$ cat src/rtl/imem_fetch_pkg.sv
// Shared types and constants for the byte-serial instruction fetch block.
package imem_fetch_pkg;
  typedef enum logic {
    FETCH = 1'b0,
    HOLD  = 1'b1
  } fetch_state_e;

  localparam logic [31:0] NOP_INSTR       = 32'h00000013;
  localparam int unsigned BYTES_PER_INSTR = 4;
endpackage

$ cat src/rtl/instr_byte_assembler.sv
// Collects four bytes into a little-endian 32-bit word; done flags a full word.
module instr_byte_assembler
  import imem_fetch_pkg::*;
(
  input  logic        CLK,
  input  logic        reset,
  input  logic        clear_i,
  input  logic        wr_i,
  input  logic [7:0]  byte_i,
  output logic [31:0] word_o,
  output logic [1:0]  idx_o,
  output logic        done_o
);

  logic [31:0] word_q;
  logic [1:0]  idx_q;
  logic        done_q;

  always_ff @(posedge CLK or posedge reset) begin
    if (reset) begin
      word_q <= '0;
      idx_q  <= '0;
      done_q <= 1'b0;
    end else if (clear_i) begin
      word_q <= '0;
      idx_q  <= '0;
      done_q <= 1'b0;
    end else if (wr_i) begin
      word_q[8*idx_q +: 8] <= byte_i;
      idx_q                <= idx_q + 2'd1;
      if (idx_q == 2'(BYTES_PER_INSTR - 1)) done_q <= 1'b1;
    end
  end

  assign word_o = word_q;
  assign idx_o  = idx_q;
  assign done_o = done_q;

endmodule

$ cat src/rtl/imem_byte_fetch.sv
// Instruction-fetch responder: serial byte fetch over an 8-bit bus, decode
// handshake and PC enable generation.
module imem_byte_fetch
  import imem_fetch_pkg::*;
#(
  parameter int unsigned ADDR_BITS = 16
) (
  input  logic                 CLK,
  input  logic                 reset,
  input  logic [31:0]          PCF,
  input  logic                 FlushF,
  input  logic                 StallD,
  output logic [31:0]          InstrF,
  output logic                 InstrValidF,
  output logic                 MisalignF,
  output logic                 EnF,
  output logic [ADDR_BITS-1:0] mem_addr,
  output logic                 mem_req,
  input  logic                 mem_ack,
  input  logic [7:0]           mem_rdata
);

  fetch_state_e state_q;
  logic         mis_q;
  logic [31:0]  word;
  logic [1:0]   idx;
  logic         done;
  logic         misaligned_pc;
  logic         xfer;
  logic         accept;
  logic         unused_pcf;

  assign misaligned_pc = (idx == 2'd0) && (PCF[1:0] != 2'b00);
  assign mem_req       = !reset && !FlushF && (state_q == FETCH) && !misaligned_pc;
  assign xfer          = mem_req && mem_ack;
  assign accept        = (state_q == HOLD) && !StallD;
  assign EnF           = !reset && (accept || FlushF);
  assign unused_pcf    = ^PCF;

  generate
    if (ADDR_BITS > 2) begin : g_addr
      assign mem_addr = {PCF[ADDR_BITS-1:2], idx};
    end else begin : g_addr_narrow
      assign mem_addr = idx;
    end
  endgenerate

  // Accept and flush both wipe the lane register so a new fetch starts clean.
  instr_byte_assembler u_asm (
    .CLK     (CLK),
    .reset   (reset),
    .clear_i (FlushF || accept),
    .wr_i    (xfer),
    .byte_i  (mem_rdata),
    .word_o  (word),
    .idx_o   (idx),
    .done_o  (done)
  );

  always_ff @(posedge CLK or posedge reset) begin
    if (reset) begin
      state_q <= FETCH;
      mis_q   <= 1'b0;
    end else if (FlushF) begin
      state_q <= FETCH;
      mis_q   <= 1'b0;
    end else begin
      unique case (state_q)
        FETCH: begin
          if (misaligned_pc) begin
            state_q <= HOLD;
            mis_q   <= 1'b1;
          end else if (xfer && (idx == 2'(BYTES_PER_INSTR - 1))) begin
            state_q <= HOLD;
          end
        end
        HOLD: begin
          if (!StallD) begin
            state_q <= FETCH;
            mis_q   <= 1'b0;
          end
        end
        default: state_q <= FETCH;
      endcase
    end
  end

  // A misaligned hold never writes lanes, so the NOP is substituted here.
  assign InstrValidF = done || mis_q;
  assign MisalignF   = mis_q;
  assign InstrF      = mis_q ? NOP_INSTR : word;

endmodule

$ cat config.mk
export PLATFORM = asap7
export DESIGN_NAME = imem_byte_fetch
export DESIGN_NICKNAME = d
export VERILOG_FILES = /design/src/rtl/imem_fetch_pkg.sv /design/src/rtl/instr_byte_assembler.sv /design/src/rtl/imem_byte_fetch.sv
export SDC_FILE = /design/constraint.sdc
export NUM_CORES = 1
export LEC_CHECK = 0
export BUFFER_PORTS_ARGS = -buffer_cell BUFx2_ASAP7_75t_R
export CAP_MARGIN = 0
export CORE_MARGIN = 1
export CORE_UTILIZATION = 30
export CORNER = BC
export CTS_CLUSTER_SIZE = 10
export DETAILED_ROUTE_END_ITERATION = 16
export GPL_ROUTABILITY_DRIVEN = 1
export HOLD_SLACK_MARGIN = 2.0
export SLEW_MARGIN = 20
export SYNTH_ARGS = -nofsm -noshare
export SYNTH_HDL_FRONTEND = slang
export SYNTH_SLANG_ARGS = --single-unit
$ cat constraint.sdc
# times in ps, capacitances in fF
create_clock -name CLK -period 209 [get_ports CLK]
set_input_delay 31.35 -clock CLK [delete_from_list [all_inputs] [get_ports CLK]]
set_output_delay 31.35 -clock CLK [all_outputs]
set_load 1 [all_outputs]
After elaboration in Yosys (flattened, before gate mapping)
Cells that the tools add are included.

Register bits after elaboration: 37. Output and inout port bits: 52. Word-level logic and storage cells: 51. Bits of input ports: 45.

Bitwise operators: 1. $add $sub $neg: 2. Reduce and logical (&&, ||, !) cells: 20. Shift operators: 2. Equal/unequal tests: 3. Mux-type cells: 18.

Operators by type and width (number): $mux W32 (3); $neg A5 Y34 (1); $shift A8 B34 Y32 const A (1); $shiftx A8 B34 Y32 (1); $bwmux W32 (1); $mux W1 (10); $logic_and A1 B1 Y1 (8); $ne A3 B3 Y1 const B (2); $reduce_bool A2 Y1 (3); $logic_not A1 Y1 (4); $mux W2 (2); $pmux W1 S2 (2); $reduce_and A2 Y1 (2); $add A2 B1 Y2 const B (1); $eq A2 B2 Y1 const B (1); $logic_not A2 Y1 (1); $logic_or A1 B1 Y1 (2); $not A1 Y1 (1).

Depth between registers and ports, before layout
Gate-level depths: netlist (run 1).

Depth after elaboration: 10. Gate-level depth with buffers: 7. Gate-level depth less buffers: 4.

Hierarchy
From an unflattened synthesis (run 1), not the netlist that was laid out.

Cell total of the unflattened synthesis: 275. Area, all modules: 35.007 µm².

By module, submodules not included: instr_byte_assembler (seq. area each 13.268 µm², instances 1, cells an instance 203, area each 27.571 µm²); imem_byte_fetch (seq. area each 0.758 µm², instances 1, cells an instance 72, area each 7.436 µm²).

Least setup slack after synthesis (run 1)
No wires, ideal clock.

Path type: input port to output port. From: input reset. To: output EnF. Slack: 34.3 ps. Arrival time: 143.4 ps. Data required time: 177.6 ps. Stages on the path: 2. Path buffers: 0. Path through: INVx1 > AND2x2.

Word-level cells in the longest chain between the ends: 2.

RTL lines: from (decl) (RTL line imem_byte_fetch.sv:9) `input logic reset,`; $logic_not A1 Y1 (no line); $logic_and A1 B1 Y1 (RTL line imem_byte_fetch.sv:37) `assign EnF = !reset && (accept || FlushF);`; to (decl) (RTL line imem_byte_fetch.sv:16) `output logic EnF,`.

No other way between the ends.

Final worst setup path (run 1)
From: register u_asm.idx_q[0] (netlist: u_asm.idx_o[0]). To: output mem_req.

Word-level cells in the longest chain between the ends: 4.

RTL lines: from (decl) (RTL line instr_byte_assembler.sv:16) `logic [1:0] idx_q;`; from (signal assigned) (RTL line instr_byte_assembler.sv:30) `idx_q <= idx_q + 2'd1;`; $logic_not A2 Y1 (RTL line imem_byte_fetch.sv:33) `assign misaligned_pc = (idx == 2'd0) && (PCF[1:0] != 2'b00);`; $logic_and A1 B1 Y1 (RTL line imem_byte_fetch.sv:33); $logic_not A1 Y1 (RTL line imem_byte_fetch.sv:34) `assign mem_req = !reset && !FlushF && (state_q == FETCH) && !misaligned_pc;`; $logic_and A1 B1 Y1 (RTL line imem_byte_fetch.sv:34); to (decl) (RTL line imem_byte_fetch.sv:18) `output logic mem_req,`.

No other way between the ends.

==> results of run 1 <==
-- synth_stat cells --
library cell / count / area [um2]
AND3x1: 20 / 1.75
INVx1: 21 / 0.919
OA21x2: 9 / 0.919
BUFx12f: 1 / 0.262
BUFx5: 1 / 0.117
TIEHIx1: 1 / 0.0437
OR3x1: 4 / 0.350
AND2x2: 26 / 2.27
NOR3x1: 7 / 1.12
OR4x1: 2 / 0.204
AND4x2: 3 / 0.350
AOI21x1: 1 / 0.117
NAND2x1: 9 / 0.787
BUFx2: 20 / 1.46
OAI21x1: 1 / 0.117
BUFx6f: 3 / 0.437
DFFASRHQNx1: 37 / 14.0
AO21x1: 21 / 1.84
AND2x4: 1 / 0.146
INVx2: 1 / 0.0583
AND4x1: 1 / 0.102
AO21x2: 2 / 0.204
OA211x2: 2 / 0.233
NOR2x1: 25 / 2.19
OR2x2: 1 / 0.0875
-- through the flow --
stage               hold WS, ps  worst slack, ps  power [mW]
floorplan                  34.3             34.3       0.209
global placement           40.2             30.1       0.222
detailed placement         41.3             30.4       0.222
CTS                        5.64             1.42       0.362
global route               4.71             1.10       0.373
finish                     5.95             8.64       0.361
-- flip-flops by register name (all words and copies together), names as in the netlist --
signal	flops
state_q	1
u_asm.idx_o	2
u_asm.done_o	1
MisalignF	1
u_asm.word_o	32
-- report_power, final --
part | internal [mW] | switching, mW | leakage (nW)
clock network | 0.0599 | 0.0842 | 0.413
logic | 0.0205 | 0.0454 | 14.4
registers | 0.148 | 0.00280 | 3.70
total | 0.229 | 0.132 | 18.6
-- routing by layer --
layer / track usage / up-vias
M3: 0.104 / 144
M6: 0.00172 / 0
M5: 0.0146 / 6
M4: 0.0223 / 51
M1: - / 814
M2: 0.134 / 1166
M7: 0 / -
-- logic make-up after synthesis --
group / count (synthesis) / share of synthesized area
simple gates: 99 / 0.311
buf+inv: 47 / 0.108
flops: 37 / 0.466
compound gates: 36 / 0.114
other cells: 1 / 0.00145
-- worst max-delay path, cell delays in order, from the launching register on --
cell and delay [ps]:
DFFASRHQNx1 53, INVx1 17, OR3x1 31, AND3x1 17, BUFx2 14
-- worst max path at each step --
stage                                  end                       start  cells past startpoint
2_1_floorplan                          EnF                       reset                      2
3_5_place_dp   u_asm.word_o[1]$_DFFE_PP0P_  u_asm.idx_o[1]$_DFFE_PP0P_                      4
5_1_grt                            mem_req  u_asm.idx_o[0]$_DFFE_PP0P_                      4
4_1_cts                            mem_req  u_asm.idx_o[0]$_DFFE_PP0P_                      4
3_3_place_gp   u_asm.word_o[1]$_DFFE_PP0P_           state_q$_DFF_PP0_                      4
6_report                           mem_req  u_asm.idx_o[0]$_DFFE_PP0P_                      4
-- area by class of cell --
type / count / area share
multi-input cells: 135 / 0.348
well taps: 72 / 0.0571
clock buffers: 7 / 0.0166
repair buffers: 62 / 0.127
inverters: 22 / 0.0266
flip-flops and latches: 37 / 0.381
tie cells: 37 / 0.0440
-- what timing repair did --
item	4_1_cts	5_1_grt
setup endpoints to repair	0	1
resized for setup	0	0
setup buffers	0	5
hold endpoints to repair	0	0
==> out/qor.csv, run 1 <==
metric,value,unit
H-tree depth,2,
Initial Util,0.310,
Rel. slew slack,0.732,
unrepaired setup endpoints after global routing,no,
Storage cell area,14.0,um2
post-synthesis cell type count,25,
DR WL M4,71,um
area grow syn2layout,22.2,%
pin count of the biggest net entering global routing,38,
CP arrival,169,ps
Core Area,97.1,um2
DR vias/cell,5.86,
worst r2r dst,u_asm.word_o[1]$_DFFE_PP0P_,
final std cells w/o fill,372,
# IOs,97,
peak supply drop,2.55,mV
Final Slew Violations,0,
setup TNS,0,ps
final WL,668,um
Die Width,12.0,um
vias in the first global route,1965,
# Max-Cap Violations,0,
Pre-antenna DRT Iters,2,
Root Driver,BUFx2,
Sink Count,37,
reg2reg start,u_asm.idx_o[1]$_DFFE_PP0P_,
dpl cells,360,
Layout Skew,3.29,ps
share of the yosys chip area belonging to registers,0.466,
fmax,4990,MHz
n_diodes,0,
multi-input logic area,12.8,um2
Post-DRT Antenna Nets,0,
routed length on M2,265,um
Routed WL per cell,1.80,um
PwrDens,9820,mW/mm2
global route overflow,0,
most frequent cells in the layout,"BUFx2, DFFASRHQNx1, TIEHIx1",
CTS Buffer Depth,2,
CP Max Fanout,4,
Leakage,18.6,nW
fillers,537,
DP HPWL,486,um
Buffers on Ports,52,
mapped cell area,30.1,um2
Critical Path End Type,primary output,
Worst-Margin Slew,85.7,ps
fin util,0.379,
Post-CTS Hold Fix Bufs,0,
first-pass GRT wire length,1.04,mm
Syn. warnings,1,
"Reg clk slew, reported paths",24,ps
Worst-Skew Late Latency,38,ps
R2R Setup Slk,20,ps
dpl cell area,35.7,um2
Min-Delay Path Depth,2,
end of the worst hold path,u_asm.word_o[22]$_DFFE_PP0P_,
final instance area,36.8,um2
status,finished clean,
FF-to-FF path depth,5,
count of final hold-check violations,0,
cell count after synthesis,220,
M3 Routed Length,307,um
crit path time final,200,ps
"most common cell after layout, fill and taps aside",BUFx2,
CTS tree,done,
Die H,12.0,um
"FF+latch count, synth",37,
# rows,36,
nets,345,
critical path data required time,178,ps
DIE AREA,144,um2
fraction of layout cells with a size suffix above 1,0.380,
Detailed Route Iter0 Violations,31,
GPL Wtd Cong,0.540,
"Setup violations, final",0,
Hold Path Class,primary input to flip-flop,
Tot GR Track Use,0.0562,
crit path launch type,flip-flop,
Via Count,2181,
worst hold start,mem_rdata[6],
DRC,0,
Num CTS Buffers,5,
final period utilization,0.959,
syn_area_per_cell,0.137,um2
Crit Path Class,flip-flop to primary output,
(Power assumes the default switching activity.)
==> run 2: changes to the inputs <==
--- a/config.mk
+++ b/config.mk
@@ -15,4 +15,5 @@
 export GPL_ROUTABILITY_DRIVEN = 1
 export HOLD_SLACK_MARGIN = 2.0
+export PLACE_DENSITY_LB_ADDON = 0.05
 export SLEW_MARGIN = 20
 export SYNTH_ARGS = -nofsm -noshare
==> constraint.sdc (replaced) <==
# times in ps, capacitances in fF
create_clock -name CLK -period 209 [get_ports CLK]
set_input_delay 10.45 -clock CLK [delete_from_list [all_inputs] [get_ports CLK]]
set_output_delay 10.45 -clock CLK [all_outputs]
set_load 1 [all_outputs]
==> out/qor.csv, run 2 (synthesized netlist as in run 1, its figures left out) <==
metric,value,unit
fraction of layout cells with a size suffix above 1,0.411,
Critical Path End Type,primary output,
first-pass GRT wire length,1.11,mm
Power Total,0.424,mW
final WL,701,um
Root Driver,BUFx2,
crit path launch type,flip-flop,
Post-CTS Resized,0,
crit path time final,187,ps
setup TNS,0,ps
Rel. slew slack,0.704,
Layout Skew,4.28,ps
fmax,5340,MHz
Initial Util,0.310,
Fin Hold WS,6.13,ps
dpl cell area,35.6,um2
"Reg clk slew, reported paths",27,ps
Crit Path Class,flip-flop to primary output,
Detailed Route Iter0 Violations,28,
# rows,36,
final instance area,38.1,um2
critical path data required time,199,ps
count of final hold-check violations,0,
GPL Wtd Cong,0.503,
DIE AREA,144,um2
CTS Buffer Depth,2,
Sink Count,37,
# Max-Cap Violations,0,
Buffers on Ports,52,
DR vias/cell,5.61,
status,finished clean,
peak supply drop,3.72,mV
fin util,0.393,
vias in the first global route,2140,
Largest register FFs,32,
CP Max Fanout,6,
"Setup violations, final",0,
Hold Path Class,primary input to flip-flop,
Via Count,2178,
Tot GR Track Use,0.0606,
Pre-antenna DRT Iters,3,
area grow syn2layout,26.7,%
Die Width,12.0,um
H-tree depth,2,
most frequent cells in the layout,"BUFx2, DFFASRHQNx1, TIEHIx1",
Worst-Margin Slew,94.6,ps
final period utilization,0.896,
R2R Setup Slk,24,ps
nets,360,
DRC,0,
unrepaired setup endpoints after global routing,no,
CTS tree,done,
global route overflow,0,
n_diodes,0,
Die H,12.0,um
Post-DRT Antenna Nets,0,
DP HPWL,480,um
# IOs,97,
"most common cell after layout, fill and taps aside",BUFx2,
fillers,567,
Leakage,19.0,nW
PwrDens,11100,mW/mm2
Final Slew Violations,0,
pin count of the biggest net entering global routing,38,
CP arrival,177,ps
Worst-Skew Late Latency,39,ps
Num CTS Buffers,5,
Core Area,97.1,um2
Routed WL per cell,1.81,um
==> run 2: cell count changes in the layout (fill, tap and decap cells not counted) <==
| cell | delta |
|---|---|
| BUFx2 | +19 |
| BUFx3 | -5 |
| BUFx12 | +1 |
| BUFx8 | +1 |
==> run 2: cell type report <==
class	count	area [um2]	share of cell area
Multi-Input combinational cell	135	12.8	0.335
Sequential cell	37	14.0	0.368
Tie cell	37	1.62	0.0424
Clock buffer	8	0.948	0.0248
Tap cell	72	2.10	0.0550
Inverter	22	0.977	0.0256
Timing Repair Buffer	77	5.69	0.149
==> run 2: metal layers <==
layer / routed length, um / track usage / part of all wire
M3: 336 / 0.119 / 0.48
M4: 44 / 0.0220 / 0.063
M7: 0 / 0 / 0
M6: 0 / 0.000430 / 0
M5: 31 / 0.0199 / 0.044
M2: 288 / 0.136 / 0.41
==> run 2: worst max-delay path, cell delays in order, from the launching register on <==
cell	delay, ps
DFFASRHQNx1	57
INVx1	19
OR3x1	32
AND3x1	17
BUFx2	14
==> run 2: final timing paths <==
| kind | start | to | depth (start not counted) |
|---|---|---|---|
| min in group asynchronous | reset | u_asm.word_o[19]$_DFFE_PP0P_ | 4 |
| min reg2reg | u_asm.done_o$_DFFE_PP0P_ | u_asm.done_o$_DFFE_PP0P_ | 1 |
| max reg2reg | state_q$_DFF_PP0_ | u_asm.word_o[5]$_DFFE_PP0P_ | 4 |
| max | u_asm.idx_o[0]$_DFFE_PP0P_ | mem_req | 4 |
| min | StallD | MisalignF$_DFFE_PP0P_ | 4 |
| max in group asynchronous | reset | u_asm.word_o[18]$_DFFE_PP0P_ | 4 |
==> run 2: stage by stage <==
stage / std cells / setup WS, ps
floorplan: 256 / 39.9
global placement: 359 / 27.9
detailed placement: 359 / 27.0
CTS: 388 / 21.1
global route: 388 / 14.4
finish: 388 / 21.8
==> run 2: where the power goes <==
group	switching, mW	internal (mW)
sequential	0.00270	0.148
clock	0.0911	0.108
combinational	0.0474	0.0266
total	0.141	0.282
==> run 2: what timing repair did <==
action,in CTS,in global routing
hold endpoints to repair,29,0
hold buffers,20,0
setup endpoints to repair,1,0
setup buffers,1,0
==> run 3: changes to the inputs <==
--- a/config.mk
+++ b/config.mk
@@ -6,5 +6,4 @@
 export NUM_CORES = 1
 export LEC_CHECK = 0
-export BUFFER_PORTS_ARGS = -buffer_cell BUFx2_ASAP7_75t_R
 export CAP_MARGIN = 0
 export CORE_MARGIN = 1
@@ -13,4 +12,5 @@
 export CTS_CLUSTER_SIZE = 10
 export DETAILED_ROUTE_END_ITERATION = 16
+export DONT_BUFFER_PORTS = 1
 export GPL_ROUTABILITY_DRIVEN = 1
 export HOLD_SLACK_MARGIN = 2.0
==> constraint.sdc (replaced) <==
# times in ps, capacitances in fF
create_clock -name CLK -period 209 [get_ports CLK]
set_input_delay 10.45 -clock CLK [delete_from_list [all_inputs] [get_ports CLK]]
set_output_delay 10.45 -clock CLK [all_outputs]
set_load 0.5 [all_outputs]
==> out/qor.csv, run 3 (synthesized netlist as in run 1, its figures left out) <==
metric,value,unit
n_diodes,0,
Tot GR Track Use,0.0620,
GR Util M4,0.0242,
Sink Count,37,
unrepaired setup endpoints after global routing,no,
CP arrival,216,ps
peak supply drop,3.26,mV
DIE AREA,144,um2
Num CTS Buffers,5,
# IOs,97,
count of final hold-check violations,0,
DR vias/cell,5.98,
critical path data required time,237,ps
CP max stage cell,DFFASRHQNx1,
status,finished clean,
Fin Hold WS,3.28,ps
CTS Buffer Depth,2,
DP HPWL,490,um
fmax,5320,MHz
DRC,0,
Initial Util,0.310,
"Setup violations, final",0,
global route overflow,0,
Post-DRT Antenna Nets,0,
M2 Track Usage GR,0.134,
"Reg clk slew, reported paths",28,ps
PwrDens,10600,mW/mm2
Rel. slew slack,0.677,
Hold Path Class,primary input to async pin,
vias in the first global route,2029,
Post-CTS Hold Fix Bufs,41,
most frequent cells in the layout,"BUFx2, DFFASRHQNx1, TIEHIx1",
Detailed Route Iter0 Violations,32,
Final Slew Violations,0,
CP Max Fanout,26,
nets,331,
Root Driver,BUFx2,
final WL,722,um
Core Area,97.1,um2
FF-to-FF path depth,5,
fraction of layout cells with a size suffix above 1,0.352,
cell depth of the worst setup path,5,
fillers,550,
H-tree depth,2,
GPL Wtd Cong,0.497,
area grow syn2layout,18.9,%
setup TNS,0,ps
"most common cell after layout, fill and taps aside",BUFx2,
crit path cell chain,BUFx3 > OA21x2 > AND3x1 > AO21x1 > BUFx2,
pin count of the biggest net entering global routing,38,
# rows,36,
M3 GRT Util,0.126,
Layout Skew,3.62,ps
# Max-Cap Violations,0,
busiest layer in global routing,M2,
Pre-antenna DRT Iters,3,
Worst-Skew Late Latency,39,ps
Die H,12.0,um
Bufs and invs on worst path,2,
Largest register FFs,32,
Buffers on Ports,0,
dpl cells,310,
Critical Path End Type,flip-flop,
Post-CTS Resized,0,
CP top delay family,compound AO/OA/AOI/OAI gates,
Worst-Margin Slew,103,ps
Routed WL per cell,2.01,um
crit path launch type,flip-flop,
crit path time final,188,ps
Post-CTS Setup Inserts,0,
Crit Path Class,flip-flop to flip-flop,
final std cells w/o fill,359,
CTS tree,done,
final period utilization,0.899,
Via Count,2146,
first-pass GRT wire length,1.12,mm
"slowest stage delay, CP",53,ps
Leakage,17.1,nW
Die Width,12.0,um
==> run 3: changes by cell type in the layout (fill, tap and decap cells not counted) <==
cell    delta
BUFx2     -31
BUFx3      +2
BUFx8      -1
BUFx12     -1
INVx4      +1
INVx3      +1
==> run 3: cell type report <==
type                            count  area (um2)  area share
Sequential cell                    37        14.0       0.392
Clock buffer                        6       0.539      0.0151
Multi-Input combinational cell    135        12.8       0.357
Tap cell                           72        2.10      0.0586
Inverter                           22       0.977      0.0273
Tie cell                           37        1.62      0.0452
Clock inverter                      2       0.160     0.00448
Timing Repair Buffer               48        3.60       0.101
==> run 3: final timing paths <==
path | startpoint | to | slack (ps)
worst min-delay path | reset | state_q$_DFF_PP0_ | 3
min in group CLK | StallD | u_asm.word_o[14]$_DFFE_PP0P_ | 3
max in group asynchronous | reset | u_asm.word_o[28]$_DFFE_PP0P_ | 169
worst max-delay path | state_q$_DFF_PP0_ | u_asm.word_o[30]$_DFFE_PP0P_ | 21
worst max register to register | state_q$_DFF_PP0_ | u_asm.word_o[30]$_DFFE_PP0P_ | 21
worst min register to register | u_asm.done_o$_DFFE_PP0P_ | u_asm.done_o$_DFFE_PP0P_ | 40
==> run 3: layer usage <==
layer	part of all wire	routed length (um)	vias to the layer above
M3	0.49	354	107
M4	0.075	54	49
M2	0.39	282	1201
M5	0.042	30	2
M6	0	0	0
M7	0	0	-
M1	-	-	787
==> run 3: per-stage QoR <==
| step | power [mW] | area, um2 | util | worst slack [ps] |
|---|---|---|---|---|
| CTS | 0.383 | 35.8 | 0.369 | 23.5 |
| global route | 0.394 | 35.8 | 0.369 | 16.0 |
| finish | 0.379 | 35.8 | 0.369 | 21.1 |
| global placement | 0.207 | 32.1 | 0.331 | 37.8 |
| detailed placement | 0.207 | 32.1 | 0.331 | 37.8 |
| floorplan | 0.207 | 31.7 | - | 39.9 |
==> run 3: worst min-delay path: cells and delay by family <==
| family | cells | cell delay, ps |
|---|---|---|
| buffers and inverters | 4 | 62 |
==> run 3: power by group <==
group	leakage [nW]	internal (mW)	switching (mW)
clock	0.484	0.0599	0.0990
sequential	3.70	0.148	0.00224
combinational	12.9	0.0230	0.0460
total	17.1	0.231	0.147
